### config.mk
export PLATFORM = asap7
export DESIGN_NAME = main_control_fsm
export DESIGN_NICKNAME = d
export VERILOG_FILES = /design/src/rtl/mips_pkg.sv /design/src/rtl/main_control_fsm.sv
export SDC_FILE = /design/constraint.sdc
export NUM_CORES = 1
export LEC_CHECK = 0
export BUFFER_PORTS_ARGS = -buffer_cell BUFx2_ASAP7_75t_R
export CELL_PAD_IN_SITES_DETAIL_PLACEMENT = 1
export CELL_PAD_IN_SITES_GLOBAL_PLACEMENT = 1
export CORE_MARGIN = 2.5
export CORE_UTILIZATION = 30
export CORNER = BC
export DETAILED_ROUTE_END_ITERATION = 8
export GPL_ROUTABILITY_DRIVEN = 0
export HOLD_SLACK_MARGIN = 2.0
export PLACE_DENSITY_LB_ADDON = 0.1
export REMOVE_ABC_BUFFERS = 1
export SLEW_MARGIN = 20
export SYNTH_ARGS = -nofsm -noshare
export SYNTH_HDL_FRONTEND = slang
export SYNTH_SLANG_ARGS = --single-unit
### constraint.sdc
# times in ps, capacitances in fF
create_clock -name i_clk -period 180 [get_ports i_clk]
set_clock_uncertainty 20 [all_clocks]
set_input_delay 9 -clock i_clk [delete_from_list [all_inputs] [get_ports i_clk]]
set_output_delay 9 -clock i_clk [all_outputs]
set_load 2 [all_outputs]
### src/rtl/mips_pkg.sv
`default_nettype none
// +--------------------------------------------------------------------+
// | mips_pkg : shared opcodes, ALU-op/select encodings and FSM states  |
// | Rev 1.0                                                            |
// +--------------------------------------------------------------------+
package mips_pkg;

  localparam logic [5:0] OP_RTYPE = 6'b000000;
  localparam logic [5:0] OP_LW    = 6'b100011;
  localparam logic [5:0] OP_SW    = 6'b101011;
  localparam logic [5:0] OP_BEQ   = 6'b000100;
  localparam logic [5:0] OP_J     = 6'b000010;
  localparam logic [5:0] OP_ADDI  = 6'b001000;

  // Also consumed by aluControl; 2'b11 is reserved and never driven.
  localparam logic [1:0] ALUOP_ADD   = 2'b00;
  localparam logic [1:0] ALUOP_SUB   = 2'b01;
  localparam logic [1:0] ALUOP_FUNCT = 2'b10;

  localparam logic [1:0] SRCB_B      = 2'b00;
  localparam logic [1:0] SRCB_FOUR   = 2'b01;
  localparam logic [1:0] SRCB_IMM    = 2'b10;
  localparam logic [1:0] SRCB_IMM_SH = 2'b11;

  localparam logic [1:0] PCSRC_ALU    = 2'b00;
  localparam logic [1:0] PCSRC_ALUOUT = 2'b01;
  localparam logic [1:0] PCSRC_JUMP   = 2'b10;

  typedef enum logic [3:0] {
    S_FETCH  = 4'd0,
    S_DECODE = 4'd1,
    S_MEMADR = 4'd2,
    S_MEMRD  = 4'd3,
    S_MEMWB  = 4'd4,
    S_MEMWR  = 4'd5,
    S_EXEC   = 4'd6,
    S_ALUWB  = 4'd7,
    S_BRANCH = 4'd8,
    S_JUMP   = 4'd9,
    S_ADDIEX = 4'd10,
    S_ADDIWB = 4'd11
  } state_e;

  function automatic logic is_supported(input logic [5:0] op);
    return (op == OP_RTYPE) || (op == OP_LW) || (op == OP_SW) ||
           (op == OP_BEQ)   || (op == OP_J)  || (op == OP_ADDI);
  endfunction

endpackage
`default_nettype wire

### src/rtl/main_control_fsm.sv
`default_nettype none
// +--------------------------------------------------------------------+
// | main_control_fsm : multicycle Small-MIPS main controller           |
// | Rev 1.0                                                            |
// +--------------------------------------------------------------------+
module main_control_fsm
  import mips_pkg::*;
#(
  parameter int INSTR_CNT_W = 16
) (
  input  logic                   i_clk,
  input  logic                   i_rst,
  input  logic [5:0]             i_opcode,
  input  logic                   i_zero,
  input  logic                   i_memReady,
  output logic                   o_pcWrite,
  output logic                   o_pcWriteCond,
  output logic                   o_iorD,
  output logic                   o_memRead,
  output logic                   o_memWrite,
  output logic                   o_irWrite,
  output logic                   o_regDst,
  output logic                   o_memToReg,
  output logic                   o_regWrite,
  output logic                   o_aluSrcA,
  output logic [1:0]             o_aluSrcB,
  output logic [1:0]             o_aluOp,
  output logic [1:0]             o_pcSource,
  output logic                   o_illegal,
  output logic [3:0]             o_state,
  output logic [INSTR_CNT_W-1:0] o_instrCount
);

  state_e                 state_q, state_d;
  logic [INSTR_CNT_W-1:0] cnt_q, cnt_d;
  logic                   retire;

  // The zero flag gates the PC load in the datapath, not here.
  logic unused_zero;
  assign unused_zero = i_zero;

  always_ff @(posedge i_clk) begin
    if (i_rst) begin
      state_q <= S_FETCH;
      cnt_q   <= '0;
    end else begin
      state_q <= state_d;
      cnt_q   <= cnt_d;
    end
  end

  always_comb begin
    state_d = state_q;
    retire  = 1'b0;
    case (state_q)
      S_FETCH:  if (i_memReady) state_d = S_DECODE;
      S_DECODE: begin
        case (i_opcode)
          OP_LW, OP_SW: state_d = S_MEMADR;
          OP_RTYPE:     state_d = S_EXEC;
          OP_BEQ:       state_d = S_BRANCH;
          OP_J:         state_d = S_JUMP;
          OP_ADDI:      state_d = S_ADDIEX;
          default:      state_d = S_FETCH;
        endcase
      end
      S_MEMADR: begin
        if (i_opcode == OP_LW)      state_d = S_MEMRD;
        else if (i_opcode == OP_SW) state_d = S_MEMWR;
        else                        state_d = S_FETCH;
      end
      S_MEMRD:  if (i_memReady) state_d = S_MEMWB;
      S_MEMWR: begin
        if (i_memReady) begin
          state_d = S_FETCH;
          retire  = 1'b1;
        end
      end
      S_EXEC:   state_d = S_ALUWB;
      S_ADDIEX: state_d = S_ADDIWB;
      S_MEMWB, S_ALUWB, S_BRANCH, S_JUMP, S_ADDIWB: begin
        state_d = S_FETCH;
        retire  = 1'b1;
      end
      default:  state_d = S_FETCH;
    endcase
    cnt_d = retire ? cnt_q + INSTR_CNT_W'(1) : cnt_q;
  end

  always_comb begin
    o_pcWrite     = 1'b0;
    o_pcWriteCond = 1'b0;
    o_iorD        = 1'b0;
    o_memRead     = 1'b0;
    o_memWrite    = 1'b0;
    o_irWrite     = 1'b0;
    o_regDst      = 1'b0;
    o_memToReg    = 1'b0;
    o_regWrite    = 1'b0;
    o_aluSrcA     = 1'b0;
    o_aluSrcB     = SRCB_B;
    o_aluOp       = ALUOP_ADD;
    o_pcSource    = PCSRC_ALU;
    o_illegal     = 1'b0;
    o_state       = state_q;
    case (state_q)
      S_FETCH: begin
        o_memRead = 1'b1;
        o_aluSrcB = SRCB_FOUR;
        o_irWrite = i_memReady;
        o_pcWrite = i_memReady;
      end
      S_DECODE: begin
        o_aluSrcB = SRCB_IMM_SH;
        o_illegal = ~is_supported(i_opcode);
      end
      S_MEMADR, S_ADDIEX: begin
        o_aluSrcA = 1'b1;
        o_aluSrcB = SRCB_IMM;
      end
      S_MEMRD: begin
        o_memRead = 1'b1;
        o_iorD    = 1'b1;
      end
      S_MEMWB: begin
        o_regWrite = 1'b1;
        o_memToReg = 1'b1;
      end
      S_MEMWR: begin
        o_memWrite = 1'b1;
        o_iorD     = 1'b1;
      end
      S_EXEC: begin
        o_aluSrcA = 1'b1;
        o_aluOp   = ALUOP_FUNCT;
      end
      S_ALUWB: begin
        o_regWrite = 1'b1;
        o_regDst   = 1'b1;
      end
      S_BRANCH: begin
        o_aluSrcA     = 1'b1;
        o_aluOp       = ALUOP_SUB;
        o_pcWriteCond = 1'b1;
        o_pcSource    = PCSRC_ALUOUT;
      end
      S_JUMP: begin
        o_pcWrite  = 1'b1;
        o_pcSource = PCSRC_JUMP;
      end
      S_ADDIWB:  o_regWrite = 1'b1;
      default: ;
    endcase
    // Reset overrides everything so an in-flight access is abandoned with no strobe.
    if (i_rst) begin
      o_pcWrite     = 1'b0;
      o_pcWriteCond = 1'b0;
      o_iorD        = 1'b0;
      o_memRead     = 1'b0;
      o_memWrite    = 1'b0;
      o_irWrite     = 1'b0;
      o_regDst      = 1'b0;
      o_memToReg    = 1'b0;
      o_regWrite    = 1'b0;
      o_aluSrcA     = 1'b0;
      o_aluSrcB     = SRCB_B;
      o_aluOp       = ALUOP_ADD;
      o_pcSource    = PCSRC_ALU;
      o_illegal     = 1'b0;
      o_state       = 4'd0;
    end
  end

  assign o_instrCount = cnt_q;

endmodule
`default_nettype wire

### asap7_excerpts/config.mk
# Excerpt of asap7/config.mk
# The design's config.mk overrides what is set with ?=.
export DONT_USE_CELLS          = *x1p*_ASAP7* *xp*_ASAP7*
export DONT_USE_CELLS          += SDF* ICG*
export IO_PLACER_H             ?= M4
export IO_PLACER_V             ?= M5
export MIN_ROUTING_LAYER       ?= M2
export MIN_CLK_ROUTING_LAYER   ?= M4
export MAX_ROUTING_LAYER       ?= M7
### asap7_excerpts/tech.lef
# Excerpt of asap7/lef/asap7_tech_1x_201209.lef
LAYER M1
  TYPE ROUTING ;
  DIRECTION VERTICAL ;
  PITCH 0.036 ;
  WIDTH 0.018 ;
END M1
LAYER M2
  TYPE ROUTING ;
  DIRECTION HORIZONTAL ;
  WIDTH 0.018 ;
  PITCH 0.045 0.036 ;
END M2
LAYER M3
  TYPE ROUTING ;
  DIRECTION VERTICAL ;
  PITCH 0.036 ;
  WIDTH 0.018 ;
END M3
LAYER M4
  TYPE ROUTING ;
  DIRECTION HORIZONTAL ;
  PITCH 0.048 ;
  WIDTH 0.024 ;
END M4
LAYER M5
  TYPE ROUTING ;
  DIRECTION VERTICAL ;
  PITCH 0.048 ;
  WIDTH 0.024 ;
END M5
LAYER M6
  TYPE ROUTING ;
  DIRECTION HORIZONTAL ;
  PITCH 0.064 ;
  WIDTH 0.032 ;
END M6
LAYER M7
  TYPE ROUTING ;
  DIRECTION VERTICAL ;
  PITCH 0.064 ;
  WIDTH 0.032 ;
  TYPE ROUTING ;
  DIRECTION VERTICAL ;
END M7
# Excerpt of asap7/lef/asap7sc7p5t_28_R_1x_220121a.lef
SITE asap7sc7p5t
  CLASS CORE ;
  SIZE 0.054 BY 0.270 ;
END asap7sc7p5t
### asap7_excerpts/setRC.tcl
# Excerpt of asap7/setRC.tcl
# Resistance in kohm and capacitance in fF, per um of wire. Final timing uses extracted values instead.
set_layer_rc -layer M2 -resistance 4.62311E-02 -capacitance 1.84542E-01
set_layer_rc -layer M3 -resistance 3.63251E-02 -capacitance 1.53955E-01
set_layer_rc -layer M4 -resistance 2.03083E-02 -capacitance 1.89434E-01
set_layer_rc -layer M5 -resistance 1.93005E-02 -capacitance 1.71593E-01
set_layer_rc -layer M6 -resistance 1.18619E-02 -capacitance 1.76146E-01
set_layer_rc -layer M7 -resistance 1.25311E-02 -capacitance 1.47030E-01
set_wire_rc -signal -resistance 3.23151E-02 -capacitance 1.73323E-01
set_wire_rc -clock -resistance 5.13971E-02 -capacitance 1.44549E-01
### asap7_excerpts/cells.lib
/* An excerpt, not the whole library; the values are those that the flow read. Cells: for some kinds
   of gate, the type with the most total area after synthesis of the first run. Some cells of the
   worst setup path after synthesis of the first run are included. Delay tables are given for some
   arcs of that path, cut to the rows and columns near its slews and loads. Where several tables fit
   an arc's edges, the slowest sets its delay; tables that set no delay on this path are left out.
   The other tables are samples, cut to their first index points. All files have the units and
   conditions of the first. Everything else is left out. */
/* asap7/lib/NLDM/asap7sc7p5t_INVBUF_RVT_FF_nldm_220122.lib.gz */
library (asap7sc7p5t_INVBUF_RVT_FF_nldm_211120) {
  delay_model : table_lookup;
  capacitive_load_unit (1,ff);
  leakage_power_unit : "1pW";
  time_unit : "1ps";
  voltage_unit : "1V";
  nom_temperature : 0;
  nom_voltage : 0.77;
  operating_conditions (PVT_0P77V_0C) {
    process : 1;
    temperature : 0;
    voltage : 0.77;
  }
  lu_table_template (delay_template_7x7_x1) {
    variable_1 : input_net_transition;
    variable_2 : total_output_net_capacitance;
  }
  cell (BUFx6f_ASAP7_75t_R) {
    area : 0.1458;
    pin (Y) {
      direction : output;
      function : "A";
      max_capacitance : 184.32;
      timing () {
        related_pin : "A";
        timing_sense : positive_unate;
        timing_type : combinational;
        cell_rise (delay_template_7x7_x1) {
          index_1 ("5, 10");
          index_2 ("5.76, 11.52, 23.04");
          values ( \
            "12.8783, 15.8158, 21.211", \
            "14.4453, 17.3573, 22.7503" \
          );
        }
      }
    }
    pin (A) {
      direction : input;
      capacitance : 1.33316;
      rise_capacitance : 1.33316;
      fall_capacitance : 1.32962;
    }
  }
  cell (INVx1_ASAP7_75t_R) {
    area : 0.04374;
    leakage_power () {
      value : 32.6162;
    }
    pin (Y) {
      direction : output;
      function : "!A";
      max_capacitance : 46.08;
    }
    pin (A) {
      direction : input;
      capacitance : 0.683716;
      rise_capacitance : 0.683678;
      fall_capacitance : 0.683716;
    }
  }
}
/* asap7/lib/NLDM/asap7sc7p5t_OA_RVT_FF_nldm_211120.lib.gz */
library (asap7sc7p5t_OA_RVT_FF_nldm_211120) {
  lu_table_template (delay_template_7x7_x1) {
    variable_1 : input_net_transition;
    variable_2 : total_output_net_capacitance;
  }
  cell (OA211x2_ASAP7_75t_R) {
    area : 0.11664;
    pin (Y) {
      direction : output;
      function : "(A1 * B * C) + (A2 * B * C)";
      max_capacitance : 92.16;
      timing () {
        related_pin : "C";
        timing_sense : positive_unate;
        timing_type : combinational;
        when : "(A1 * !A2 * B)";
        cell_rise (delay_template_7x7_x1) {
          index_1 ("10, 20");
          index_2 ("1.44, 2.88");
          values ( \
            "20.9652, 23.8461", \
            "22.3236, 25.1895" \
          );
        }
      }
    }
    pin (A1) {
      direction : input;
      capacitance : 0.541166;
      rise_capacitance : 0.536639;
      fall_capacitance : 0.541166;
    }
    pin (A2) {
      direction : input;
      capacitance : 0.570419;
      rise_capacitance : 0.570067;
      fall_capacitance : 0.570419;
    }
    pin (B) {
      direction : input;
      capacitance : 0.437017;
      rise_capacitance : 0.437017;
      fall_capacitance : 0.430291;
    }
    pin (C) {
      direction : input;
      capacitance : 0.447261;
      rise_capacitance : 0.447261;
      fall_capacitance : 0.439142;
    }
  }
}
/* asap7/lib/NLDM/asap7sc7p5t_SIMPLE_RVT_FF_nldm_211120.lib.gz */
library (asap7sc7p5t_SIMPLE_RVT_FF_nldm_250407) {
  lu_table_template (delay_template_7x7) {
    variable_1 : input_net_transition;
    variable_2 : total_output_net_capacitance;
  }
  cell (AND3x1_ASAP7_75t_R) {
    area : 0.08748;
    cell_leakage_power : 64.4823;
    leakage_power () {
      value : 64.4823;
    }
    pin (Y) {
      direction : output;
      function : "(A * B * C)";
      max_capacitance : 46.08;
    }
    pin (A) {
      direction : input;
      capacitance : 0.653322;
      rise_capacitance : 0.652422;
      fall_capacitance : 0.653322;
    }
    pin (B) {
      direction : input;
      capacitance : 0.612447;
      rise_capacitance : 0.612447;
      fall_capacitance : 0.601276;
    }
    pin (C) {
      direction : input;
      capacitance : 0.645417;
      rise_capacitance : 0.645417;
      fall_capacitance : 0.633478;
    }
  }
  cell (NOR2x1_ASAP7_75t_R) {
    area : 0.08748;
    cell_leakage_power : 45.8729;
    leakage_power () {
      value : 45.8729;
    }
    pin (Y) {
      direction : output;
      function : "(!A * !B)";
      max_capacitance : 46.08;
    }
    pin (A) {
      direction : input;
      capacitance : 1.08944;
      rise_capacitance : 1.05275;
      fall_capacitance : 1.08944;
    }
    pin (B) {
      direction : input;
      capacitance : 1.10419;
      rise_capacitance : 1.10419;
      fall_capacitance : 1.10223;
    }
  }
  cell (OR4x1_ASAP7_75t_R) {
    area : 0.10206;
    pin (Y) {
      direction : output;
      function : "(A) + (B) + (C) + (D)";
      max_capacitance : 46.08;
      timing () {
        related_pin : "A";
        timing_sense : positive_unate;
        timing_type : combinational;
        cell_fall (delay_template_7x7) {
          index_1 ("20, 40");
          index_2 ("0.72, 1.44, 2.88");
          values ( \
            "25.4538, 28.3186, 33.0125", \
            "30.3312, 33.297, 38.0753" \
          );
        }
      }
    }
    pin (A) {
      direction : input;
      capacitance : 0.65693;
      rise_capacitance : 0.65693;
      fall_capacitance : 0.65538;
    }
    pin (B) {
      direction : input;
      capacitance : 0.613645;
      rise_capacitance : 0.602144;
      fall_capacitance : 0.613645;
    }
    pin (C) {
      direction : input;
      capacitance : 0.612334;
      rise_capacitance : 0.599666;
      fall_capacitance : 0.612334;
    }
    pin (D) {
      direction : input;
      capacitance : 0.630443;
      rise_capacitance : 0.61667;
      fall_capacitance : 0.630443;
    }
  }
}
/* asap7/lib/NLDM/asap7sc7p5t_SEQ_RVT_FF_nldm_220123.lib */
library (asap7sc7p5t_SEQ_RVT_FF_nldm_220123) {
  lu_table_template (delay_template_7x7) {
    variable_1 : input_net_transition;
    variable_2 : total_output_net_capacitance;
  }
  power_lut_template (passive_power_template_7x1) {
    variable_1 : input_transition_time;
  }
  cell (DFFHQNx1_ASAP7_75t_R) {
    area : 0.2916;
    leakage_power () {
      value : 150.698;
    }
    pin (QN) {
      direction : output;
      function : "IQN";
      max_capacitance : 46.08;
      timing () {
        related_pin : "CLK";
        timing_sense : non_unate;
        timing_type : rising_edge;
        cell_fall (delay_template_7x7) {
          index_1 ("5, 10, 20");
          index_2 ("2.88, 5.76, 11.52");
          values ( \
            "41.5655, 50.4255, 65.2031", \
            "43.095, 51.954, 66.7169", \
            "45.8049, 54.6668, 69.46" \
          );
        }
      }
    }
    pin (CLK) {
      direction : input;
      capacitance : 0.52201;
      rise_capacitance : 0.517449;
      fall_capacitance : 0.52201;
      internal_power () {
        when : "(!D * !QN)";
        fall_power (passive_power_template_7x1) {
          index_1 ("5, 10, 20");
          values ( \
            "0.729938, 0.724046, 0.718802" \
          );
        }
      }
    }
    pin (D) {
      direction : input;
      capacitance : 0.62135;
      rise_capacitance : 0.62135;
      fall_capacitance : 0.619256;
    }
    ff (IQN,IQNN) {
      clocked_on : "CLK";
      next_state : "!D";
    }
  }
}
# [Use of the excerpt's cells after synthesis of the first run]
[synth_cells_by_type] lib_cell="DFFHQNx1" n=20 area_um2=5.832
[synth_cells_by_type] lib_cell="AND3x1" n=15 area_um2=1.312
[synth_cells_by_type] lib_cell="NOR2x1" n=15 area_um2=1.312
[synth_cells_by_type] lib_cell="INVx1" n=29 area_um2=1.268
[synth_cells_by_type] lib_cell="OR4x1" n=8 area_um2=0.816
[synth_cells_by_type] lib_cell="OA211x2" n=6 area_um2=0.700
[synth_cells_by_type] lib_cell="BUFx6f" n=4 area_um2=0.583
[synth_cells_by_type] lib_cell="other types (26)" n=104 area_um2=11.095
[synth_cells_by_type] lib_cell="total" n=201 area_um2=22.920

# [Cell delays on the worst setup path before layout of the first run]
# Ideal clock, no wire load.
[synth_launch] kind="register -> register" launch_clock_arrival_ps=0.0
[synth_arcs] lib_cell="DFFHQNx1" pins="CLK->QN" edge_in_out="rise->fall" input_slew_ps=0.0 fanout=5 output_load_fF=4.94 arc_delay_ps=46.4 t_out_ps=46.4
[synth_arcs] lib_cell="OR4x1" pins="A->Y" edge_in_out="fall->fall" input_slew_ps=34.4 fanout=2 output_load_fF=2.50 arc_delay_ps=35.4 t_out_ps=81.8
[synth_arcs] lib_cell="NOR3x1" pins="B->Y" edge_in_out="fall->rise" input_slew_ps=19.3 fanout=1 output_load_fF=0.45 arc_delay_ps=10.0 t_out_ps=91.8
[synth_arcs] lib_cell="OA211x2" pins="C->Y" edge_in_out="rise->rise" input_slew_ps=13.8 fanout=1 output_load_fF=1.33 arc_delay_ps=21.3 t_out_ps=113.1
[synth_arcs] lib_cell="BUFx6f" pins="A->Y" edge_in_out="rise->rise" input_slew_ps=9.9 fanout=10 output_load_fF=9.24 arc_delay_ps=16.2 t_out_ps=129.3
[synth_arcs] lib_cell="AO21x1" pins="A1->Y" edge_in_out="rise->rise" input_slew_ps=12.6 fanout=1 output_load_fF=0.65 arc_delay_ps=13.3 t_out_ps=142.6
[synth_arcs] lib_cell="AND3x2" pins="C->Y" edge_in_out="rise->rise" input_slew_ps=7.4 fanout=1 output_load_fF=0.62 arc_delay_ps=19.5 t_out_ps=162.1
[synth_path_end] arrival_ps=162.1 t_required_ps=144.8 setup_slack_ps=-17.3

==> results of run 1 <==
state kept, by name, summed over array words and instances, names as in the netlist:
register,cells
o_instrCount,16
state_q,4
synthesized netlist by cell type:
| master | count |
|---|---|
| NOR2x1_ASAP7_75t_R | 15 |
| AND5x1_ASAP7_75t_R | 3 |
| OR4x1_ASAP7_75t_R | 8 |
| BUFx6f_ASAP7_75t_R | 4 |
| AO21x1_ASAP7_75t_R | 8 |
| OA211x2_ASAP7_75t_R | 6 |
| OA21x2_ASAP7_75t_R | 12 |
| AND3x2_ASAP7_75t_R | 1 |
| INVx2_ASAP7_75t_R | 1 |
| BUFx4f_ASAP7_75t_R | 2 |
| OAI21x1_ASAP7_75t_R | 1 |
| AOI221x1_ASAP7_75t_R | 2 |
| XNOR2x2_ASAP7_75t_R | 4 |
| AO32x1_ASAP7_75t_R | 2 |
| XOR2x2_ASAP7_75t_R | 3 |
| AOI211x1_ASAP7_75t_R | 1 |
| AND2x2_ASAP7_75t_R | 13 |
| BUFx2_ASAP7_75t_R | 9 |
| AND4x1_ASAP7_75t_R | 8 |
| AO221x1_ASAP7_75t_R | 1 |
| NOR3x1_ASAP7_75t_R | 3 |
| XNOR2x1_ASAP7_75t_R | 2 |
| OR3x1_ASAP7_75t_R | 6 |
| OR2x2_ASAP7_75t_R | 3 |
| NAND2x1_ASAP7_75t_R | 9 |
| AOI21x1_ASAP7_75t_R | 6 |
| AO21x2_ASAP7_75t_R | 1 |
| OR5x1_ASAP7_75t_R | 1 |
| OA31x2_ASAP7_75t_R | 1 |
| INVx3_ASAP7_75t_R | 1 |
| INVx1_ASAP7_75t_R | 29 |
| DFFHQNx1_ASAP7_75t_R | 20 |
| AND3x1_ASAP7_75t_R | 15 |
cell usage in the layout, fill, tap and decap left out, types with 2 or more instances in the layout:
master	count
NOR3x1_ASAP7_75t_R	3
AND5x1_ASAP7_75t_R	2
BUFx6f_ASAP7_75t_R	23
AO21x1_ASAP7_75t_R	8
BUFx3_ASAP7_75t_R	58
XNOR2x1_ASAP7_75t_R	2
AOI21x1_ASAP7_75t_R	6
OA211x2_ASAP7_75t_R	7
INVx1_ASAP7_75t_R	27
BUFx2_ASAP7_75t_R	37
AND2x4_ASAP7_75t_R	5
AND2x2_ASAP7_75t_R	8
DFFHQNx1_ASAP7_75t_R	18
INVx4_ASAP7_75t_R	2
NAND2x1_ASAP7_75t_R	7
AOI221x1_ASAP7_75t_R	2
OR2x2_ASAP7_75t_R	3
XOR2x2_ASAP7_75t_R	3
NOR2x1_ASAP7_75t_R	15
OR4x1_ASAP7_75t_R	8
INVx3_ASAP7_75t_R	2
OA21x2_ASAP7_75t_R	13
XNOR2x2_ASAP7_75t_R	4
DFFHQNx2_ASAP7_75t_R	2
OR3x1_ASAP7_75t_R	6
AO32x1_ASAP7_75t_R	2
NAND2x2_ASAP7_75t_R	2
AND3x1_ASAP7_75t_R	15
AND4x1_ASAP7_75t_R	8
per-stage QoR:
| step | utilization | instances | TNS (ps) | hold slack (ps) | power (uW) |
|---|---|---|---|---|---|
| 4_1_cts | 0.484 | 368 | -776 | 2.69 | 1210 |
| 3_3_place_gp | 0.418 | 335 | -254 | 21.0 | 862 |
| 2_1_floorplan | - | 186 | -799 | -14.3 | 610 |
| 6_report | 0.490 | 370 | -730 | 3.19 | 1240 |
| 5_1_grt | 0.490 | 370 | -938 | 4.06 | 1280 |
| 3_5_place_dp | 0.418 | 335 | -268 | 21.5 | 860 |
cell type report:
cell class / count / area [um^2]
Fill cell: 538 / 37.1
Multi-Input combinational cell: 137 / 15.0
Timing Repair Buffer: 116 / 11.2
Sequential cell: 20 / 5.86
Tap cell: 62 / 1.81
Inverter: 31 / 1.50
Clock buffer: 4 / 0.335
final timing paths:
path | end | slack [ps]
worst max register to register | o_instrCount[1] | -24
worst min-delay path | state_q[3] | 3
worst max-delay path | o_regWrite | -32
worst min register to register | o_instrCount[15] | 34
power by group through the flow:
stage	clock network, uW	registers, uW	logic [uW]
6_report	90.7	230	916
3_3_place_gp	0	243	619
5_1_grt	96.7	232	951
3_5_place_dp	0	243	617
4_1_cts	92.3	230	885
2_1_floorplan	0	285	325
per-layer routing:
layer	track usage	share of wire	wire length [um]
M2	0.0888	0.38	269
M3	0.0873	0.46	331
M4	0.0225	0.10	74
M5	0.0191	0.051	36
M6	0	0	0
M7	0	0	0
repair_timing:
action | 4_1_cts | 5_1_grt
gates cloned | 2 | 0
hold buffers | 7 | 0
resized for setup | 57 | 11
pin swaps | 34 | 11
setup buffers | 21 | 4
setup endpoints to repair | 38 | 40
endpoints found under the hold margin | 5 | 0
critical path, cell delays in order, from the launching register on:
cell,delay (ps)
DFFHQNx2_ASAP7_75t_R,53
BUFx3_ASAP7_75t_R,25
AND2x4_ASAP7_75t_R,18
OR4x1_ASAP7_75t_R,26
AOI21x1_ASAP7_75t_R,9
BUFx3_ASAP7_75t_R,15
kinds of logic (layout without fill, tap and decap cells):
group / Yosys count / after routing / synth area share
AO/OA/AOI/OAI: 41 / 43 / 0.206
XOR/XNOR: 9 / 9 / 0.0642
buffers and inverters: 46 / 151 / 0.125
flip-flops: 20 / 20 / 0.254
AND/OR/NAND/NOR: 85 / 85 / 0.350
==> flow_summary_export.csv, run 1 <==
group,metric,value,unit
outcome,outcome,"complete, but fails checks",
outcome,failed_checks,"setup timing",
sta,period_minus_slack,212,ps
yosys,synthesis.instances,201,
floorplanning,design.die.area,189,um^2
yosys,synthTopCellsByArea,"DFFHQNx1_ASAP7_75t_R 25%, AND3x1_ASAP7_75t_R 5.7%, NOR2x1_ASAP7_75t_R 5.7%",
clock_network,clk_transition_reported_paths,27,ps
setup_path,timing.critical_path.fanout_max,9,
place,port-buffer-count,45,
setup_path,setup.worst_path.start,"state_q[1]",
cells_and_area,finish.instance_area,35.7,um^2
yosys,synthDistinctLibCells,33,
setup_path,critical_path_arrival,183,ps
cells_and_area,fin_nets,319,
hold_path,min_path_type,"in2reg",
routing,drt_iter0_markers,52,
sta,worstMarginPinSlew,54.0,ps
power_and_ir_drop,internal_power,787,uW
clock_network,worst_skew_pair.late_latency,35,ps
yosys,fraction_of_synthesized_cell_area_taken_by_the_top_area_cell_type,0.254,
floorplanning,die_height,13.7,um
power_and_ir_drop,switching_share,0.363,
clock_network,cts_tree,"done",
setup_path,timing.critical_path.to_type,"output pin",
routing,drc,0,
clock_network,max-clock-path-buffers,2,
power_and_ir_drop,power.clock.fraction,0.073,
hold_path,hold_depth,5,
sta,grt_setup_unrepaired,"yes",
setup_path,worst_reg2reg_path_startpoint,"state_q[0]",
routing,finalWirelength,712,um
clock_network,htree_levels,1,
grt,overall_track_demand_over_capacity_in_global_routing,0.0447,
sta,maxClockFrequency,4710,MHz
power_and_ir_drop,netSwitchingPower,449,uW
setup_path,worst_setup_path_type,"reg2out",
floorplanning,ios,47,
grt,overflow_after_grt,0,
routing,avgViaCountPerCell,5.94,
power_and_ir_drop,power_density,34700,mW/mm^2
power_and_ir_drop,ir_drop,7.69,mV
yosys,syn_avg_cell_area,0.114,um^2
place,hpwlAfterDp,513,um
setup_path,ff2ff_path_depth,7,
routing,detail-route-antenna-nets,0,
sta,fin_crit_sh,1.18,
yosys,ys_seq_area_frac,0.254,
place,detailedPlace.worstSlack,-18.8,ps
floorplanning,floorplan.die.width,13.7,um
place,postPlaceCellArea,30.4,um^2
job,cap_violations,0,
sta,layout_setup_ws,-32.3,ps
routing,vias,2198,
sta,max-slew-margin-rel,0.831,
hold_path,timing.hold.worst.start,"i_opcode[0]",
clock_network,cts.sinks,20,
routing,wire_length_per_cell_after_detailed_routing,1.92,um
clock_network,clk_root_buffer_cell,"BUFx2_ASAP7_75t_R",
grt,first_global_vias,2174,
floorplanning,fp.coreArea,72.8,um^2
sta,setup_viol,38,
grt,grt_max_degree,24,
setup_path,cp_data_required_time,151,ps
clock_network,cts_made_buffers,3,
yosys,netlist.top_cell.by_area,"DFFHQNx1_ASAP7_75t_R",
yosys,synth.ff_latch_count,20,
floorplanning,std_cell_rows,31,
sta,finalHoldViolations,0,
cells_and_area,num_antenna_cells,0,
cells_and_area,drive_gt1_frac,0.568,
sta,slew_violations,0,
power_and_ir_drop,power_frac_seq,0.186,
yosys,yosysWarnings,1,
power_and_ir_drop,power_frac_comb,0.741,
power_and_ir_drop,p_leak,0.0283,uW
grt,grt_pass1_wl,1.12,mm
routing,dr.pass1.iters,4,
floorplanning,initial_utilization,0.315,
setup_path,cp-start-kind,"register",
yosys,synth.cell_area,22.9,um^2
cells_and_area,syn2layout_area_growth,55.7,%
No activity file was read; power rests on OpenSTA's default activity.
==> run 2, diff against run 1 <==
--- a/config.mk
+++ b/config.mk
@@ -5,6 +5,7 @@
 export SDC_FILE = /design/constraint.sdc
 export NUM_CORES = 1
 export LEC_CHECK = 0
+export ABC_AREA = 1
 export BUFFER_PORTS_ARGS = -buffer_cell BUFx2_ASAP7_75t_R
 export CELL_PAD_IN_SITES_DETAIL_PLACEMENT = 1
 export CELL_PAD_IN_SITES_GLOBAL_PLACEMENT = 1
==> run 2 against run 1 <==
Net effect: the flow still finishes with violations (setup timing); hold slack about the same; synthesized cell count increased by 4.0%; final area up 3.1%; largest cell class unchanged; critical path depth increased by 5; worst setup slack lost 6.1 ps; sequential power shrank 24%; final cell count rose by 7.3%; critical path type is now reg2reg; sequential share of layout area decreased by 0.45 points.
==> flow_summary_export.csv, run 2 <==
group,metric,value,unit
outcome,outcome,"complete, but fails checks",
outcome,failed_checks,"setup timing",
setup_path,critical-path-max-stage-delay,57,ps
yosys,synth.cell_area,23.0,um^2
routing,vias,2071,
sta,period_minus_slack,218,ps
yosys,syn_avg_cell_area,0.110,um^2
yosys,netlist.top_cell.by_area,"DFFHQNx1_ASAP7_75t_R",
setup_path,cp_data_required_time,189,ps
clock_network,worst_skew_pair.late_latency,36,ps
setup_path,crit_family,"simple AND/OR/NAND/NOR gates",
sta,total_neg_setup_slack,-1080,ps
sta,maxClockFrequency,4580,MHz
clock_network,max-clock-path-buffers,2,
grt,overall_track_demand_over_capacity_in_global_routing,0.0412,
yosys,synthTopCellsByArea,"DFFHQNx1_ASAP7_75t_R 25%, NOR2x1_ASAP7_75t_R 13%, NAND2x1_ASAP7_75t_R 12%",
floorplanning,ios,47,
grt,global_route.usage.m2,0.0785,
floorplanning,design.die.area,189,um^2
grt,global_route.usage.m3,0.0879,
power_and_ir_drop,internal_power,289,uW
cells_and_area,highest_count_cells_in_the_layout_ignoring_fill_and_taps,"66 x BUFx3_ASAP7_75t_R, 49 x BUFx2_ASAP7_75t_R, 32 x NOR2x1_ASAP7_75t_R",
power_and_ir_drop,power_frac_seq,0.402,
power_and_ir_drop,switching_share,0.331,
power_and_ir_drop,p_leak,0.0287,uW
yosys,fraction_of_synthesized_cell_area_taken_by_the_top_area_cell_type,0.254,
grt,overflow_after_grt,0,
clock_network,clk_transition_reported_paths,30,ps
sta,layout_setup_ws,-38.3,ps
cells_and_area,drive_gt1_frac,0.522,
hold_path,whs_endpoint,"o_instrCount[8]",
yosys,ys_seq_area_frac,0.254,
power_and_ir_drop,ir_drop,2.41,mV
cells_and_area,utilization_of_the_core_after_routing,0.506,
yosys,synthTopCellsByCount,"34 x NOR2x1_ASAP7_75t_R, 31 x NAND2x1_ASAP7_75t_R, 30 x INVx1_ASAP7_75t_R",
grt,m4_resource_use_gr,0.0168,
setup_path,r2r_setup_slack,-38,ps
clock_network,cts.sinks,20,
cells_and_area,number_of_flip_flops_under_the_largest_register_name,16,
cells_and_area,mostFrequentLayoutCell,"BUFx3_ASAP7_75t_R",
place,detailedPlace.worstSlack,-29.7,ps
clock_network,cts_tree,"done",
setup_path,path_cells,"INVx4, NAND2x2, BUFx6f, NAND2x2, OAI21x1, NAND2x2, BUFx6f, NAND3x2, AND2x2, NOR2x1",
grt,grt_max_degree,15,
floorplanning,fp.coreArea,72.8,um^2
setup_path,worst_reg2reg_path_startpoint,"state_q[2]",
clock_network,cts_made_buffers,3,
sta,max-slew-margin-rel,0.867,
routing,dr.pass1.iters,2,
sta,slew_violations,0,
floorplanning,die_height,13.8,um
yosys,synthArstFlopShare,0,
setup_path,cp-start-kind,"register",
hold_path,hold_depth,5,
yosys,synthMostInstantiatedCell,"NOR2x1_ASAP7_75t_R",
floorplanning,std_cell_rows,31,
cells_and_area,num_antenna_cells,0,
cells_and_area,fin_nets,346,
setup_path,timing.critical_path.fanout_max,7,
yosys,synth.ff_latch_count,20,
routing,drt_iter0_markers,14,
hold_path,min_path_type,"in2reg",
sta,finalHoldViolations,0,
grt,first_global_vias,2118,
yosys,yosysWarnings,1,
setup_path,cp_slowest_cell,"DFFHQNx2_ASAP7_75t_R",
sta,hold_slack,3.16,ps
power_and_ir_drop,power_frac_comb,0.399,
sta,worstMarginPinSlew,42.6,ps
setup_path,cp_num_buf_inv,3,
yosys,synthDistinctLibCells,25,
setup_path,worst_setup_path_type,"reg2reg",
cells_and_area,filler_cell_count,570,
power_and_ir_drop,netSwitchingPower,143,uW
floorplanning,floorplan.die.width,13.8,um
job,cap_violations,0,
setup_path,critical_path_arrival,227,ps
grt,global_route.peak_usage_layer,"M3",
yosys,synthesis.instances,209,
routing,finalWirelength,650,um
hold_path,timing.hold.worst.start,"i_rst",
routing,wire_length_per_cell_after_detailed_routing,1.64,um
grt,grt_pass1_wl,1.03,mm
cells_and_area,syn2layout_area_growth,60.0,%
yosys,synth-main-ff-cell,"DFFHQNx1_ASAP7_75t_R",
setup_path,critical_path.reg2reg.endpoint,"o_instrCount[15]",
power_and_ir_drop,power_density,11800,mW/mm^2
routing,detail-route-antenna-nets,0,
routing,avgViaCountPerCell,5.22,
setup_path,timing.critical_path.to_type,"register",
sta,grt_setup_unrepaired,"yes",
clock_network,clk_root_buffer_cell,"BUFx2_ASAP7_75t_R",
sta,fin_crit_sh,1.21,
sta,setup_viol,36,
clock_network,htree_levels,1,
place,hpwlAfterDp,505,um
power_and_ir_drop,power.clock.fraction,0.199,
setup_path,critical_path.most_common_cell,"NAND2x2_ASAP7_75t_R",
setup_path,ff2ff_path_depth,10,
routing,drc,0,
place,port-buffer-count,45,
floorplanning,initial_utilization,0.316,
run 2: how the worst max path moves through the flow:
stage	cells after the start	to	slack [ps]	start
6_report	10	o_instrCount[15]	-38	state_q[2]
5_1_grt	10	o_instrCount[15]	-44	state_q[2]
4_1_cts	6	o_aluSrcA	-39	state_q[1]
3_5_place_dp	8	o_instrCount[1]	-30	state_q[2]
3_3_place_gp	8	o_instrCount[1]	-30	state_q[2]
2_1_floorplan	8	o_instrCount[14]	-40	state_q[2]
run 2: metal layers:
| layer | part of all wire | wire, um |
|---|---|---|
| M2 | 0.37 | 241 |
| M6 | 0 | 0 |
| M3 | 0.51 | 334 |
| M7 | 0 | 0 |
| M4 | 0.074 | 48 |
| M5 | 0.038 | 25 |
run 2: power by group through the flow:
stage | logic (uW) | clock network (uW) | registers (uW)
6_report | 173 | 85.9 | 174
5_1_grt | 180 | 93.7 | 175
4_1_cts | 159 | 88.7 | 174
3_5_place_dp | 126 | 0 | 181
3_3_place_gp | 127 | 0 | 181
2_1_floorplan | 70.1 | 0 | 183
run 2: worst register-to-register path: cells and delay by family, from the launching register on:
kind / cells / stage delay, ps
flops: 1 / 57
simple gates: 6 / 77
buf+inv: 3 / 45
compound gates: 1 / 13
run 2: cell type report:
cell class                 count  area (um^2)  area share
sequential                    20         5.88       0.160
clock inverter                 1       0.0729     0.00198
multi-input combinational    147         15.5       0.421
timing repair buffer         129         11.6       0.315
clock buffer                   3        0.219     0.00595
tap                           62         1.81      0.0491
inverter                      35         1.75      0.0476
run 2: per-stage QoR:
stage | std cells | instance area, um^2 | power (uW)
finish | 397 | 36.8 | 433
global route | 397 | 36.8 | 448
CTS | 389 | 35.6 | 422
detailed placement | 350 | 31.1 | 308
global placement | 350 | 31.1 | 308
floorplan | 202 | 22.4 | 253
run 2: timing repair:
action	in CTS	in global routing
setup buffers	17	9
resized for setup	37	14
hold endpoints to repair	20	0
endpoints found under the setup margin	37	36
hold buffers	18	0
pin swaps	12	24
run 2: cells by family after synthesis:
family | count (synthesis) | synth area share
flip-flops | 20 | 0.254
buffers and inverters | 42 | 0.0989
AND/OR/NAND/NOR | 103 | 0.420
AO/OA/AOI/OAI | 40 | 0.199
XOR/XNOR | 4 | 0.0279
==> run 3, diff against run 2 <==
--- a/config.mk
+++ b/config.mk
@@ -9,6 +9,7 @@
 export BUFFER_PORTS_ARGS = -buffer_cell BUFx2_ASAP7_75t_R
 export CELL_PAD_IN_SITES_DETAIL_PLACEMENT = 1
 export CELL_PAD_IN_SITES_GLOBAL_PLACEMENT = 1
+export CORE_ASPECT_RATIO = 0.6
 export CORE_MARGIN = 2.5
 export CORE_UTILIZATION = 30
 export CORNER = BC
==> run 3 against run 2 <==
Net effect: the run still ends with setup timing unresolved; final cell count down 3.3%; global-route usage rose by 0.22 points; critical path depth is the same; largest power group is now combinational logic.
==> flow_summary_export.csv, run 3 (same netlist as run 2, synthesis figures left out) <==
group,metric,value,unit
routing,detail-route-antenna-nets,0,
setup_path,cp-start-kind,"register",
clock_network,cts.sinks,20,
setup_path,setup.worst_path.start,"state_q[2]",
cells_and_area,num_antenna_cells,0,
floorplanning,std_cell_rows,24,
hold_path,timing.hold.worst.start,"i_rst",
cells_and_area,highest_count_cells_in_the_layout_ignoring_fill_and_taps,"67 x BUFx3_ASAP7_75t_R, 49 x BUFx2_ASAP7_75t_R, 31 x NOR2x1_ASAP7_75t_R",
grt,global_route.usage.m3,0.0735,
power_and_ir_drop,power.clock.fraction,0.211,
sta,setup_viol,36,
sta,worstMarginPinSlew,48.0,ps
hold_path,min_path_type,"in2reg",
cells_and_area,mostFrequentLayoutCell,"BUFx3_ASAP7_75t_R",
floorplanning,die_height,11.8,um
routing,finalWirelength,670,um
setup_path,timing.critical_path.to_type,"register",
setup_path,ff2ff_path_depth,10,
power_and_ir_drop,p_leak,0.0289,uW
setup_path,worst_reg2reg_path_startpoint,"state_q[2]",
sta,total_neg_setup_slack,-1124,ps
power_and_ir_drop,ir_drop,3.96,mV
clock_network,cts_made_buffers,3,
sta,grt_setup_unrepaired,"yes",
clock_network,max-clock-path-buffers,2,
power_and_ir_drop,power_density,12200,mW/mm^2
setup_path,worst_setup_path_type,"reg2reg",
hold_path,hold_depth,6,
grt,overall_track_demand_over_capacity_in_global_routing,0.0434,
cells_and_area,drive_gt1_frac,0.527,
routing,dr.pass1.iters,2,
power_and_ir_drop,power_frac_comb,0.395,
floorplanning,fp.coreArea,72.8,um^2
grt,grt_pass1_wl,1.06,mm
power_and_ir_drop,internal_power,303,uW
power_and_ir_drop,switching_share,0.314,
cells_and_area,filler_cell_count,563,
cells_and_area,utilization_of_the_core_after_routing,0.499,
setup_path,critical_path_arrival,240,ps
outcome,outcome,"complete, but fails checks",
grt,overflow_after_grt,0,
clock_network,cts_tree,"done",
power_and_ir_drop,netSwitchingPower,139,uW
floorplanning,floorplan.die.width,16.3,um
clock_network,clk_transition_reported_paths,17,ps
sta,slew_violations,0,
sta,layout_setup_ws,-40.2,ps
sta,period_minus_slack,220,ps
place,placed_cells,338,
grt,first_global_vias,2072,
clock_network,clk_root_buffer_cell,"BUFx4_ASAP7_75t_R",
outcome,failed_checks,"setup timing",
grt,m4_resource_use_gr,0.0207,
grt,global_route.peak_usage_layer,"M2",
setup_path,timing.critical_path.fanout_max,8,
cells_and_area,layoutNonFillerInstCount,384,
grt,global_route.usage.m2,0.106,
sta,fin_crit_sh,1.22,
routing,drc,0,
cells_and_area,syn2layout_area_growth,58.0,%
cells_and_area,number_of_flip_flops_under_the_largest_register_name,16,
routing,vias,2088,
clock_network,worst_skew_pair.late_latency,39,ps
routing,avgViaCountPerCell,5.44,
clock_network,htree_levels,1,
floorplanning,initial_utilization,0.316,
setup_path,cp_data_required_time,200,ps
job,cap_violations,0,
grt,grt_max_degree,15,
floorplanning,ios,47,
sta,hold_slack,2.64,ps
place,hpwlAfterDp,525,um
routing,drt_iter0_markers,23,
place,port-buffer-count,45,
floorplanning,design.die.area,192,um^2
sta,maxClockFrequency,4540,MHz
routing,wire_length_per_cell_after_detailed_routing,1.74,um
power_and_ir_drop,power_frac_seq,0.394,
sta,finalHoldViolations,0,
cells_and_area,fin_nets,348,
sta,max-slew-margin-rel,0.850,
==> run 3: area by class of cell <==
class / instances / area [um^2] / share of cell area
inverters: 35 / 1.72 / 0.0474
clock buffers: 3 / 0.306 / 0.00843
multi-input cells: 147 / 15.4 / 0.424
well taps: 48 / 1.40 / 0.0385
repair buffers: 131 / 11.6 / 0.320
flip-flops and latches: 20 / 5.88 / 0.162
==> run 3: critical path: stages, from the launching register on <==
cell	delay [ps]
DFFHQNx2_ASAP7_75t_R	47
BUFx6f_ASAP7_75t_R	17
BUFx3_ASAP7_75t_R	14
NAND2x2_ASAP7_75t_R	11
NOR2x1_ASAP7_75t_R	13
AOI21x1_ASAP7_75t_R	15
NAND2x2_ASAP7_75t_R	20
NAND2x2_ASAP7_75t_R	26
INVx2_ASAP7_75t_R	11
NAND2x1_ASAP7_75t_R	12
AOI21x1_ASAP7_75t_R	9
==> run 3: per-stage QoR <==
step / cell area (um^2) / power (uW) / setup WS, ps
6_report: 36.3 / 442 / -40.2
5_1_grt: 36.3 / 457 / -46.7
4_1_cts: 35.3 / 427 / -40.7
3_5_place_dp: 30.8 / 312 / -32.0
3_3_place_gp: 30.8 / 312 / -28.9
2_1_floorplan: 22.4 / 253 / -40.2
==> run 3: timing repair <==
item / in CTS / in global routing
endpoints found under the hold margin: 20 / 0
setup buffers: 19 / 7
hold buffers: 19 / 0
resized for setup: 39 / 11
endpoints found under the setup margin: 38 / 38
pin swaps: 21 / 10
==> run 3: per-layer routing <==
layer,part of all wire,vias up,routed length (um)
M1,-,906,-
M2,0.48,1089,320
M3,0.40,71,265
M4,0.093,22,62
M5,0.031,0,21
M6,0,0,0
M7,0,-,0
==> run 3: power by group through the flow <==
stage | Clock (uW) | Combinational (uW) | Sequential [uW]
6_report | 93.2 | 175 | 174
2_1_floorplan | 0 | 70.1 | 183
3_3_place_gp | 0 | 132 | 180
5_1_grt | 101 | 182 | 174
4_1_cts | 94.5 | 158 | 174
3_5_place_dp | 0 | 132 | 180
==> run 3: final timing paths <==
path | end | slack (ps)
worst max-delay path | o_instrCount[12] | -40
worst min-delay path | o_instrCount[15] | 3
worst max register to register | o_instrCount[12] | -40
worst min register to register | o_instrCount[13] | 17
